`config.mk`:
```
export PLATFORM = asap7
export DESIGN_NAME = seg_scan
export DESIGN_NICKNAME = d
export VERILOG_FILES = /design/src/rtl/seg_pkg.sv /design/src/rtl/seg_hex_dec.sv /design/src/rtl/seg_scan.sv
export SDC_FILE = /design/constraint.sdc
export NUM_CORES = 1
export LEC_CHECK = 0
export ABC_AREA = 1
export BUFFER_PORTS_ARGS = -buffer_cell BUFx2_ASAP7_75t_R
export CORE_ASPECT_RATIO = 1.25
export CORE_MARGIN = 1
export CORE_UTILIZATION = 35
export CORNER = BC
export DETAILED_ROUTE_END_ITERATION = 7
export HOLD_SLACK_MARGIN = 15.0
export SLEW_MARGIN = 20
export SYNTH_ARGS = -nofsm -noshare
export SYNTH_HDL_FRONTEND = slang
export SYNTH_SLANG_ARGS = --single-unit
```
`constraint.sdc`:
```
# times in ps, capacitances in fF
create_clock -name clk_in -period 390 [get_ports clk_in]
set_input_delay 78 -clock clk_in [delete_from_list [all_inputs] [get_ports clk_in]]
set_output_delay 78 -clock clk_in [all_outputs]
set_load 1 [all_outputs]
```
`src/rtl/seg_pkg.sv`:
```
// seg_pkg -- shared constants for the seg_scan display multiplexer.
//   IDX_W    : width of the digit index (8 digits)
//   NUM_DIG  : number of digits scanned per frame
//   SEG_OFF  : all segments dark (active-low cathodes)
//   AN_OFF   : all anodes disabled (active-low anodes)
//   HEX_SEG  : hex nibble -> {dp,g..a} pattern, active-low, dp off
//   an_sel() : active-low one-hot anode pattern for a digit index
package seg_pkg;
  localparam int IDX_W   = 3;
  localparam int NUM_DIG = 8;

  localparam logic [7:0] SEG_OFF = 8'hFF;
  localparam logic [7:0] AN_OFF  = 8'hFF;

  // Entry [n] is the pattern for nibble n; concatenation lists F down to 0.
  localparam logic [15:0][7:0] HEX_SEG = {
    8'h8E, 8'h86, 8'hA1, 8'hC6, 8'h83, 8'h88, 8'h90, 8'h80,
    8'hF8, 8'h82, 8'h92, 8'h99, 8'hB0, 8'hA4, 8'hF9, 8'hC0
  };

  function automatic logic [7:0] an_sel(input logic [IDX_W-1:0] idx);
    return ~(8'b1 << idx);
  endfunction
endpackage

```
`src/rtl/seg_hex_dec.sv`:
```
// seg_hex_dec -- combinational hex nibble to 7-segment decoder.
//   nib_i [3:0] : nibble to display
//   seg_o [7:0] : active-low segments {dp,g,f,e,d,c,b,a}, dp always off
module seg_hex_dec
  import seg_pkg::*;
(
  input  logic [3:0] nib_i,
  output logic [7:0] seg_o
);
  assign seg_o = HEX_SEG[nib_i];
endmodule

```
`src/rtl/seg_scan.sv`:
```
// seg_scan -- 8-digit multiplexed 7-segment display scanner with a
// tear-free shadow register reloaded once per refresh frame.
//   SCAN_DIV       : clk_in cycles per digit slot (1..2^20)
//   clk_in         : system clock, rising edge
//   RST            : asynchronous active-high reset
//   value [31:0]   : word to display, 8 hex nibbles
//   SEG   [7:0]    : active-low cathodes, [6:0]=g..a, [7]=dp
//   AN    [7:0]    : active-low one-hot anodes, AN[k] shows value[4k+3:4k]
//   frame_tick     : one-cycle pulse the cycle after the shadow reload
// Optional build macro SEG_BLANK_EN enables leading-zero blanking
// (digit 0 is never blanked).
module seg_scan
  import seg_pkg::*;
#(
  parameter int SCAN_DIV = 100000
) (
  input  logic        clk_in,
  input  logic        RST,
  input  logic [31:0] value,
  output logic [7:0]  SEG,
  output logic [7:0]  AN,
  output logic        frame_tick
);
  localparam int                CNT_W   = (SCAN_DIV > 1) ? $clog2(SCAN_DIV) : 1;
  localparam logic [CNT_W-1:0]  CNT_MAX = CNT_W'(SCAN_DIV - 1);
  localparam logic [IDX_W-1:0]  IDX_MAX = IDX_W'(NUM_DIG - 1);

  logic [CNT_W-1:0] cnt_q, cnt_d;
  logic [IDX_W-1:0] idx_q, idx_d;
  logic [31:0]      shadow_q, shadow_d;
  logic [7:0]       an_q, an_d;
  logic [7:0]       seg_q, seg_d;
  logic             ft_q, ft_d;

  logic       slot_tick;
  logic       frame_bnd;
  logic [3:0] nib;
  logic [7:0] seg_dig;
  logic       blank;

  assign slot_tick = (cnt_q == CNT_MAX);
  assign frame_bnd = slot_tick && (idx_q == IDX_MAX);

  assign cnt_d    = slot_tick ? '0 : cnt_q + 1'b1;
  assign idx_d    = slot_tick ? idx_q + 1'b1 : idx_q;  // wraps 7->0
  // Shadow only moves at the frame boundary so a frame never mixes words.
  assign shadow_d = frame_bnd ? value : shadow_q;
  assign ft_d     = frame_bnd;

  assign nib = shadow_q[{idx_q, 2'b00} +: 4];

  seg_hex_dec u_dec (
    .nib_i (nib),
    .seg_o (seg_dig)
  );

`ifdef SEG_BLANK_EN
  // blank_mask[k]: nibble k and every nibble above it are zero.
  logic [NUM_DIG-1:0] blank_mask;
  assign blank_mask[0] = 1'b0;
  for (genvar k = 1; k < NUM_DIG; k++) begin : g_blank
    assign blank_mask[k] = (shadow_q[31:4*k] == '0);
  end
  assign blank = blank_mask[idx_q];
`else
  assign blank = 1'b0;
`endif

  assign an_d  = blank ? AN_OFF  : an_sel(idx_q);
  assign seg_d = blank ? SEG_OFF : seg_dig;

  always_ff @(posedge clk_in or posedge RST) begin
    if (RST) begin
      cnt_q    <= '0;
      idx_q    <= '0;
      shadow_q <= '0;
      an_q     <= AN_OFF;
      seg_q    <= SEG_OFF;
      ft_q     <= 1'b0;
    end else begin
      cnt_q    <= cnt_d;
      idx_q    <= idx_d;
      shadow_q <= shadow_d;
      an_q     <= an_d;
      seg_q    <= seg_d;
      ft_q     <= ft_d;
    end
  end

  assign AN         = an_q;
  assign SEG        = seg_q;
  assign frame_tick = ft_q;
endmodule

```
==> impl_metrics.csv, run 1 <==
group,metric,value,unit
layout,fin_nets,622,
detailed_routing,wirelength,1.003,mm
timing,max_freq,3479,MHz
critical_path,crit_arrival,321,ps
critical_path,cp-start-kind,"flop",
detailed_routing,num_vias,3750,
layout,antennaDiodeCount,0,
timing,rsz0062_at_grt,"false",
critical_path,startpoint,"idx_q[2]",
detailed_routing,drc_errors,0,
timing,finalCriticalPeriod,287.4,ps
timing,layout_setup_ws,102.6,ps
clock_network,cts.sinks,68,
timing,hold_viol,0,
global_routing,track_usage,0.05608,
placement,io_buffer_count,49,
floorplanning,die_x,14.00,µm
placement,gp_congestion,0.5342,
timing,skew,3.723,ps
critical_path,r2r_start,"idx_q[2]",
timing,whs,38.64,ps
critical_path,path_buf_inv,3,
floorplanning,die_area,237.9,µm²
yosys,syn_inst,471,
run_status,status,"completed",
power,p_leak,39.10,nW
placement,place_ws,113.0,ps
clock_network,cts_made_buffers,9,
floorplanning,start_util,0.3553,
power,peakVddDrop,1.508,mV
timing,fin_crit_sh,0.7369,
critical_path,cp_slowest_stage_delay,52,ps
critical_path,cp.depth,7,
clock_network,cts_tree,"done",
clock_network,cts_hold_buf,0,
clock_network,post_cts_resize_count,0,
yosys,ys_types,31,
global_routing,overflow,0,
detailed_routing,viasPerCell,5.334,
global_routing,grt_pass1_wl,1.727,mm
floorplanning,rows,55,
clock_network,clock-root-buffer,"BUFx4",
critical_path,end_kind,"flop",
floorplanning,coreArea,177.2,µm²
critical_path,critPathRequiredTime,424,ps
timing,setup_violations,0,
critical_path,cp-endpoint,"shadow_q[26]",
critical_path,cp_top_family,"buffers and inverters",
power,power,0.4115,mW
yosys,netlist_area,62.97,µm²
yosys,ys_ff_latch,68,
critical_path,r2r-end,"shadow_q[26]",
layout,area_delta_synth_final,15.00,%
power,power_density,5683,nW/µm²
min_path,min-delay-path-class,"primary input to flop",
global_routing,grt_max_degree,36,
clock_network,clk_latency,48,ps
timing,slew_viol_final,0,
layout,drive_above_1_share,0.2040,
critical_path,worstSetupPathType,"flop to flop",
critical_path,path_cells,"BUFx3 > INVx1 > AND2x2 > NAND2x2 > BUFx6f > NAND2x1 > OAI21x1",
job,cap_violations,0,
critical_path,worst-r2r-cell-count,7,
clock_network,ctsHtreeMaxLevel,3,
detailed_routing,ant_nets,0,
layout,layout_common_cells,"106 x INVx1, 69 x TIEHIx1, 69 x NAND2x1",
placement,dp.final_hpwl,782,µm
floorplanning,die_h,17.00,µm
detailed_routing,first_pass_iters,2,
clock_network,post-cts-setup-buffers,0,
clock_network,clkTransAtPathRegs,20,ps
floorplanning,io_pins,51,
yosys,synth_warnings,1,
detailed_routing,post_drt_wl_per_cell,1.427,µm
layout,final_common_cell,"INVx1",
timing,fin_tns_setup,0,ps
critical_path,slowest_stage,"INVx1",
yosys,ys_seq_area_frac,0.4094,
timing,relSlewSlack,0.5867,
global_routing,grt_pass1_vias,3803,
critical_path,r2r_slack,103,ps
clock_network,cts_buffer_depth,2,
detailed_routing,drtIter0Drc,69,
yosys,syn_area_per_cell,0.1337,µm²
critical_path,crit_fanout,26,
timing,worst_slew_pin_slew,132.3,ps
## state kept, by name (all words and copies together) (netlist names)
register    cells
AN              8
cnt_q          17
SEG             7
idx_q           3
frame_tick      1
shadow_q       32
## worst min path at each step
| stage | start | cells past startpoint | endpoint |
|---|---|---|---|
| 2_1_floorplan | cnt_q[0] | 0 | cnt_q[0] |
| 3_3_place_gp | cnt_q[0] | 0 | cnt_q[0] |
| 3_5_place_dp | cnt_q[0] | 0 | cnt_q[0] |
| 4_1_cts | value[1] | 3 | shadow_q[1] |
| 5_1_grt | value[5] | 3 | shadow_q[5] |
| 6_report | value[5] | 3 | shadow_q[5] |
## logic make-up (layout without fill, tap and decap cells)
kind of cell,count (synthesis),in the layout,share of synthesized area
adders and majority gates,1,1,0.002084
and+or+nand+nor,165,165,0.2563
xor gates and xnor gates,13,13,0.03311
DFF,68,68,0.4094
other,1,69,0.0006946
buffers and inverters,130,184,0.1276
AOI/OAI and AO/OA,93,93,0.1709
## area by class of cell
| type | count | area, µm² |
|---|---|---|
| timing repair buffer | 55 | 4.214 |
| multi-input combinational | 272 | 29.12 |
| fill | 943 | 104.8 |
| inverter | 113 | 5.176 |
| tie | 69 | 3.018 |
| clock buffer | 10 | 1.152 |
| sequential | 68 | 25.78 |
| tap | 110 | 3.208 |
| clock inverter | 6 | 0.7582 |
## layer usage
metal / routed length (µm) / global-route usage / part of all wire / up-vias
M3: 505 / 0.1131 / 0.50 / 93
M5: 41 / 0.02233 / 0.041 / 0
M1: - / - / - / 1573
M2: 407 / 0.1224 / 0.41 / 2051
M7: 0 / 0 / 0 / -
M6: 0 / 0 / 0 / 0
M4: 48 / 0.01713 / 0.048 / 33
## worst reg2reg max path: cells and delay by family (launching register included)
family                 cells  stage delay, ps
AO/OA/AOI/OAI              1               7
AND/OR/NAND/NOR            3             104
buffers and inverters      3             122
flip-flops                 1              41
## stage by stage
stage | instances | cell area (µm²) | util
global placement | 687 | 70.51 | 0.3979
CTS | 703 | 72.42 | 0.4086
global route | 703 | 72.42 | 0.4086
finish | 703 | 72.42 | 0.4086
detailed placement | 687 | 70.51 | 0.3979
floorplan | 539 | 65.95 | -
## Yosys cell counts
library cell  number  area share
NOR3x2             1      0.0046
AO21x1             2      0.0028
INVx2              2      0.0019
OA21x2             6      0.0097
BUFx6f             5       0.012
OAI21x1           59        0.11
OR4x1              3      0.0049
AOI21x1           25       0.046
NOR2x2             3      0.0069
AND3x1             9       0.013
NOR2x1            53       0.074
NAND2x2           14       0.032
INVx8              1      0.0023
TIEHIx1            1     0.00069
MAJx2              1      0.0021
AND4x1             4      0.0065
NOR3x1             3      0.0076
AND2x2             4      0.0056
BUFx2              1      0.0012
BUFx3              3      0.0042
NAND2x1           69       0.096
NAND3x1            1      0.0025
AOI211x1           1      0.0028
BUFx4f             2      0.0037
DFFASRHQNx1       68        0.41
INVx3              3      0.0035
XOR2x2            10       0.025
BUFx12f            6       0.025
XNOR2x2            3      0.0076
INVx1            107       0.074
AND3x4             1      0.0032
## power breakdown
group | leakage, nW | internal (mW) | switching (mW)
sequential | 8.17 | 0.196 | 0
clock | 1.33 | 0.0832 | 0.108
combinational | 29.6 | 0.00698 | 0.0169
Note: power is estimated with default switching activity, not from simulation.
==> inputs of run 2 (changes only) <==
--- a/config.mk
+++ b/config.mk
@@ -5,7 +5,7 @@
 export SDC_FILE = /design/constraint.sdc
 export NUM_CORES = 1
 export LEC_CHECK = 0
-export ABC_AREA = 1
+export ABC_AREA = 0
 export BUFFER_PORTS_ARGS = -buffer_cell BUFx2_ASAP7_75t_R
 export CORE_ASPECT_RATIO = 1.25
 export CORE_MARGIN = 1
==> constraint.sdc (replaced) <==
# times in ps, capacitances in fF
create_clock -name clk_in -period 245 [get_ports clk_in]
set_input_delay 49 -clock clk_in [delete_from_list [all_inputs] [get_ports clk_in]]
set_output_delay 49 -clock clk_in [all_outputs]
set_load 1 [all_outputs]
==> run 2 against run 1 <==
Core utilization is 5.4 points higher. Critical path type unchanged. Highest routed layer unchanged. Synthesized cell count is 34% lower. Area after synthesis is 23% lower. Critical endpoint is now shadow_q[2].
==> impl_metrics.csv, run 2 <==
group,metric,value,unit
global_routing,grt_pass1_wl,1.440,mm
detailed_routing,ant_nets,0,
critical_path,critPathRequiredTime,277,ps
critical_path,end_kind,"flop",
yosys,yosysTopAreaCell,"DFFASRHQNx1",
yosys,dominantRegCellSynth,"DFFASRHQNx1",
clock_network,cts_tree,"done",
power,peakVddDrop,2.917,mV
yosys,ys_top_cells_by_area,"DFFASRHQNx1 53%, OA21x2 7.2%, NAND2x1 6.9%, AO21x1 3.8%, INVx1 3.1%",
yosys,ys_types,31,
global_routing,overflow,0,
detailed_routing,post_drt_wl_per_cell,1.516,µm
placement,io_buffer_count,49,
floorplanning,die_x,12.50,µm
layout,area_delta_synth_final,29.99,%
job,cap_violations,0,
clock_network,clk_latency,46,ps
clock_network,cts_made_buffers,9,
yosys,ys_seq_area_frac,0.5340,
yosys,synth.most_common_cell,"DFFASRHQNx1",
clock_network,clkTransAtPathRegs,16,ps
power,power_density,9835,nW/µm²
layout,fin_nets,510,
layout,drive_above_1_share,0.4083,
run_status,status,"completed",
timing,max_freq,4151,MHz
layout,fillCellCount,728,
yosys,async_flop_share,1.000,
placement,place_ws,5.588,ps
detailed_routing,drtIter0Drc,66,
floorplanning,die_h,15.13,µm
detailed_routing,drc_errors,0,
yosys,netlist_area,48.27,µm²
yosys,syn_inst,313,
min_path,min-delay-path-class,"primary input to flop",
placement,dpl_cell_area,58.51,µm²
floorplanning,io_pins,51,
layout,largest_reg_flops,32,
timing,setup_violations,0,
detailed_routing,viasPerCell,5.679,
layout,antennaDiodeCount,0,
critical_path,crit_fanout,32,
yosys,syn_area_per_cell,0.1542,µm²
timing,slew_viol_final,0,
clock_network,ctsHtreeMaxLevel,3,
clock_network,clock-root-buffer,"BUFx4",
clock_network,cts.sinks,68,
floorplanning,coreArea,135.8,µm²
detailed_routing,first_pass_iters,4,
layout,layout_common_cells,"83 x BUFx2, 69 x TIEHIx1, 68 x DFFASRHQNx1",
critical_path,cp-start-kind,"flop",
floorplanning,die_area,189.2,µm²
clock_network,cts_buffer_depth,2,
placement,dp.final_hpwl,661.6,µm
layout,finalInstanceArea,62.75,µm²
timing,skew,2.811,ps
layout,final_common_cell,"BUFx2",
timing,layout_setup_ws,4.113,ps
timing,fin_tns_setup,0,ps
timing,finalCriticalPeriod,240.9,ps
critical_path,worstSetupPathType,"flop to flop",
timing,rsz0062_at_grt,"false",
yosys,ys_top_cells_by_count,"68 x DFFASRHQNx1, 38 x NAND2x1, 34 x INVx1, 34 x OA21x2, 21 x AO21x1",
floorplanning,start_util,0.3556,
detailed_routing,wirelength,873,µm
timing,fin_crit_sh,0.9832,
floorplanning,rows,48,
global_routing,grt_pass1_vias,3102,
yosys,synth_warnings,1,
power,p_leak,33.82,nW
layout,regArea,25.78,µm²
timing,relSlewSlack,0.7792,
global_routing,grt_max_degree,33,
yosys,ys_ff_latch,68,
global_routing,track_usage,0.06000,
yosys,synth_top_area_share,0.5340,
detailed_routing,num_vias,3271,
layout,multi_input_area,19.58,µm²
timing,worst_slew_pin_slew,70.65,ps
timing,hold_viol,0,
layout,fin_util,0.4622,
layout,regMostFlops,"shadow_q",
critical_path,crit_arrival,273,ps
placement,gp_congestion,0.5338,
## run 2: cells by family after synthesis
group,count (synthesis),share of synthesized area
flops,68,0.5340
fa+ha+maj,1,0.002718
compound gates,76,0.1685
xor+xnor,14,0.04651
buf+inv,53,0.05980
other cells,1,0.0009061
simple gates,100,0.1876
## run 2: stage by stage
step / hold slack [ps] / cells / total power [mW]
after floorplan: 40.73 / 381 / 0.2700
after global placement: 45.12 / 529 / 0.2859
after detailed placement: 45.88 / 529 / 0.2859
after CTS: 15.11 / 545 / 0.6120
after global routing: 15.40 / 576 / 0.6378
final: 17.56 / 576 / 0.6172
## run 2: repair_timing
action	CTS	global route
setup buffers	0	0
endpoints found under the setup margin	0	3
endpoints found under the hold margin	3	31
hold buffers	1	31
resized for setup	0	2
## run 2: worst paths after layout
kind	from	to	slack, ps	depth (start not counted)
max	cnt_q[0]	shadow_q[2]	4	7
min	value[6]	shadow_q[6]	18	2
max reg2reg	cnt_q[0]	shadow_q[2]	4	7
min reg2reg	cnt_q[0]	cnt_q[0]	47	1
max in group asynchronous	RST	AN[7]	147	4
min in group asynchronous	RST	cnt_q[4]	27	3
## run 2: per-layer routing
metal / GRT usage / wire, µm
M7: 0 / 0
M6: 0 / 0
M5: 0.02436 / 37
M4: 0.02314 / 57
M3: 0.1231 / 462
M2: 0.1228 / 316
## run 2: area by class of cell
class / instances / share of cell area
clock buffers: 15 / 0.02997
inverters: 34 / 0.02416
multi-input cells: 191 / 0.3120
flip-flops and latches: 68 / 0.4108
well taps: 96 / 0.04461
tie cells: 69 / 0.04809
repair buffers: 103 / 0.1303
## run 2: critical path, stage by stage (launching register included)
cell         delay [ps]
DFFASRHQNx1          43
OR5x2                42
BUFx3                18
OR3x1                23
OR2x2                29
BUFx6f               28
NAND2x1              14
OA21x2               17
## run 2: report_power, final
group | switching, mW | internal (mW) | total (mW)
sequential | 0 | 0.246 | 0.246
clock | 0.138 | 0.189 | 0.327
combinational | 0.0247 | 0.0191 | 0.0439
total | 0.163 | 0.454 | 0.617
==> inputs of run 3 (changes only) <==
--- a/config.mk
+++ b/config.mk
@@ -16,4 +16,6 @@
 export SLEW_MARGIN = 20
 export SYNTH_ARGS = -nofsm -noshare
 export SYNTH_HDL_FRONTEND = slang
+export SYNTH_HIERARCHICAL = 1
+export SYNTH_MINIMUM_KEEP_SIZE = 0
 export SYNTH_SLANG_ARGS = --single-unit
==> run 3 against run 2 <==
Highest routed layer unchanged. Area after synthesis up 9.7%. Global-route usage up 0.12 points. Worst hold slack better by 0.64 ps. Total power down 1.1%. Synthesized cell count up 15%. Final cell count up 2.1%. Non-clock buffer count down 31. Wire length up 14%.
==> impl_metrics.csv, run 3 <==
group,metric,value,unit
critical_path,r2r_slack,9,ps
floorplanning,coreArea,148.0,µm²
timing,finalCriticalPeriod,236.3,ps
yosys,syn_area_per_cell,0.1475,µm²
placement,dp.final_hpwl,760.4,µm
detailed_routing,ant_nets,0,
clock_network,ctsHtreeMaxLevel,3,
critical_path,cp-start-kind,"flop",
timing,fin_tns_setup,0,ps
clock_network,clock-root-buffer,"BUFx4",
timing,skew,3.242,ps
yosys,synth_warnings,33,
yosys,ys_top_cells_by_area,"DFFASRHQNx1 49%, INVx1 5.0%, AND4x1 4.4%, AOI21x1 4.2%, OR5x1 3.5%",
run_status,status,"completed",
layout,area_delta_synth_final,20.32,%
yosys,syn_inst,359,
layout,reg_top3,"shadow_q (32), cnt_q (17)",
global_routing,track_usage,0.06118,
power,power,0.6103,mW
floorplanning,rows,50,
detailed_routing,first_pass_iters,3,
floorplanning,io_pins,51,
power,power_density,9581,nW/µm²
layout,antennaDiodeCount,0,
critical_path,slowest_stage,"DFFASRHQNx1",
critical_path,path_cells,"BUFx3 > OR2x2 > OAI21x1 > AO222x2 > OA21x2 > INVx5 > AND3x1 > AO21x1 > AO21x2",
layout,drive_above_1_share,0.3176,
yosys,async_flop_share,1.000,
global_routing,grt_max_degree,30,
yosys,ys_ff_latch,69,
critical_path,cp_slowest_stage_delay,52,ps
clock_network,cts_hold_buf,0,
yosys,ys_top_cells_by_count,"69 x DFFASRHQNx1, 61 x INVx1, 23 x AND4x1",
timing,hold_viol,0,
layout,layout_common_cells,"70 x TIEHIx1, 69 x DFFASRHQNx1, 60 x INVx1",
power,peakVddDrop,4.055,mV
layout,largest_reg_flops,32,
critical_path,crit_fanout,9,
yosys,dominantRegCellSynth,"DFFASRHQNx1",
floorplanning,die_area,204.8,µm²
critical_path,r2r-end,"SEG[6]",
detailed_routing,wirelength,991,µm
timing,slew_viol_final,0,
layout,fin_util,0.4304,
timing,rsz0062_at_grt,"false",
global_routing,grt_pass1_wl,1.596,mm
timing,max_freq,4232,MHz
yosys,synth_top_area_share,0.4941,
detailed_routing,drc_errors,0,
yosys,ys_seq_area_frac,0.4941,
clock_network,cts_made_buffers,9,
layout,fin_nets,519,
clock_network,cts.sinks,69,
clock_network,post-cts-setup-buffers,0,
detailed_routing,viasPerCell,6.114,
floorplanning,start_util,0.3577,
critical_path,worst-r2r-cell-count,9,
yosys,netlist_area,52.94,µm²
floorplanning,die_x,13,µm
clock_network,clk_latency,46,ps
job,cap_violations,0,
critical_path,end_kind,"flop",
clock_network,post_cts_resize_count,0,
critical_path,worstSetupPathType,"flop to flop",
layout,final_common_cell,"TIEHIx1",
global_routing,grt_pass1_vias,3382,
timing,relSlewSlack,0.6152,
placement,gp_congestion,0.5247,
yosys,synth.most_common_cell,"DFFASRHQNx1",
clock_network,cts_tree,"done",
floorplanning,die_h,15.75,µm
layout,regMostFlops,"shadow_q",
clock_network,clkTransAtPathRegs,16,ps
min_path,min-delay-path-class,"primary input to asynchronous set/reset pin",
detailed_routing,drtIter0Drc,92,
timing,worst_slew_pin_slew,123.1,ps
yosys,yosysTopAreaCell,"DFFASRHQNx1",
clock_network,cts_buffer_depth,2,
critical_path,r2r_start,"idx_q[1]",
timing,setup_violations,0,
yosys,ys_types,38,
detailed_routing,post_drt_wl_per_cell,1.685,µm
placement,io_buffer_count,50,
critical_path,critPathRequiredTime,277,ps
power,p_leak,35.46,nW
layout,fillCellCount,788,
timing,fin_crit_sh,0.9644,
global_routing,overflow,0,
critical_path,crit_arrival,268,ps
detailed_routing,num_vias,3595,
-- run 3: cell count changes after synthesis, sizes merged, moves of 6 or more --
cell and delta:
AOI21 +19, OR4 +6, NAND2 -23, AO21 -14, INV +31, BUF +6, OA21 -17, AND4 +20
OR5 +14, OA211 +9
-- run 3: worst max path at each step --
stage | startpoint | to | slack, ps | cells after the start
2_1_floorplan | idx_q[1] | SEG[6] | 0.3 | 10
3_3_place_gp | idx_q[1] | SEG[6] | 16 | 9
3_5_place_dp | idx_q[1] | SEG[6] | 13 | 9
4_1_cts | idx_q[1] | SEG[6] | 9 | 9
5_1_grt | idx_q[1] | SEG[6] | 4 | 8
6_report | idx_q[1] | SEG[6] | 9 | 9
-- run 3: critical path, delay by kind of cell (launching register included) --
family,cells,cell delay [ps]
flip-flops,1,52
AND/OR/NAND/NOR,2,40
AO/OA/AOI/OAI,5,96
buffers and inverters,2,33
-- run 3: power by group --
part	leakage [nW]	internal [mW]	total, mW	switching, mW
clock	1.20	0.146	0.285	0.139
combinational	26.4	0.0115	0.0352	0.0236
sequential	7.85	0.291	0.291	0.0000862
-- run 3: logic make-up after synthesis --
kind of cell | Yosys count | share of synthesized area
xor gates and xnor gates | 12 | 0.03635
AOI/OAI and AO/OA | 69 | 0.1495
other | 2 | 0.001652
DFF | 69 | 0.4941
buffers and inverters | 90 | 0.1022
adders and majority gates | 1 | 0.002479
and+or+nand+nor | 116 | 0.2137
-- run 3: routing by layer --
layer / up-vias / track usage / routed length [µm]
M4: 37 / 0.02033 / 70
M7: - / 0 / 0
M5: 0 / 0.02477 / 44
M2: 1993 / 0.1185 / 327
M3: 156 / 0.1335 / 547
M1: 1409 / - / -
M6: 0 / 0 / 0
-- run 3: through the flow --
stage | hold WS [ps] | cells | setup slack [ps] | instance area (µm²)
global placement | 38.84 | 574 | 15.55 | 62.15
detailed placement | 39.42 | 574 | 12.75 | 62.15
floorplan | 36.93 | 427 | 0.3105 | 55.93
global route | 18.88 | 588 | 3.856 | 63.70
CTS | 22.55 | 588 | 9.422 | 63.70
finish | 18.19 | 588 | 8.714 | 63.70
-- run 3: cell type report --
cell class / instances / area, µm² / share of cell area
Clock buffer: 13 / 1.473 / 0.02312
Clock inverter: 1 / 0.07290 / 0.001144
Inverter: 65 / 3.047 / 0.04784
Multi-Input combinational cell: 198 / 21.29 / 0.3342
Sequential cell: 69 / 26.16 / 0.4106
Tap cell: 100 / 2.916 / 0.04578
Tie cell: 70 / 3.062 / 0.04807
Timing Repair Buffer: 72 / 5.686 / 0.08927
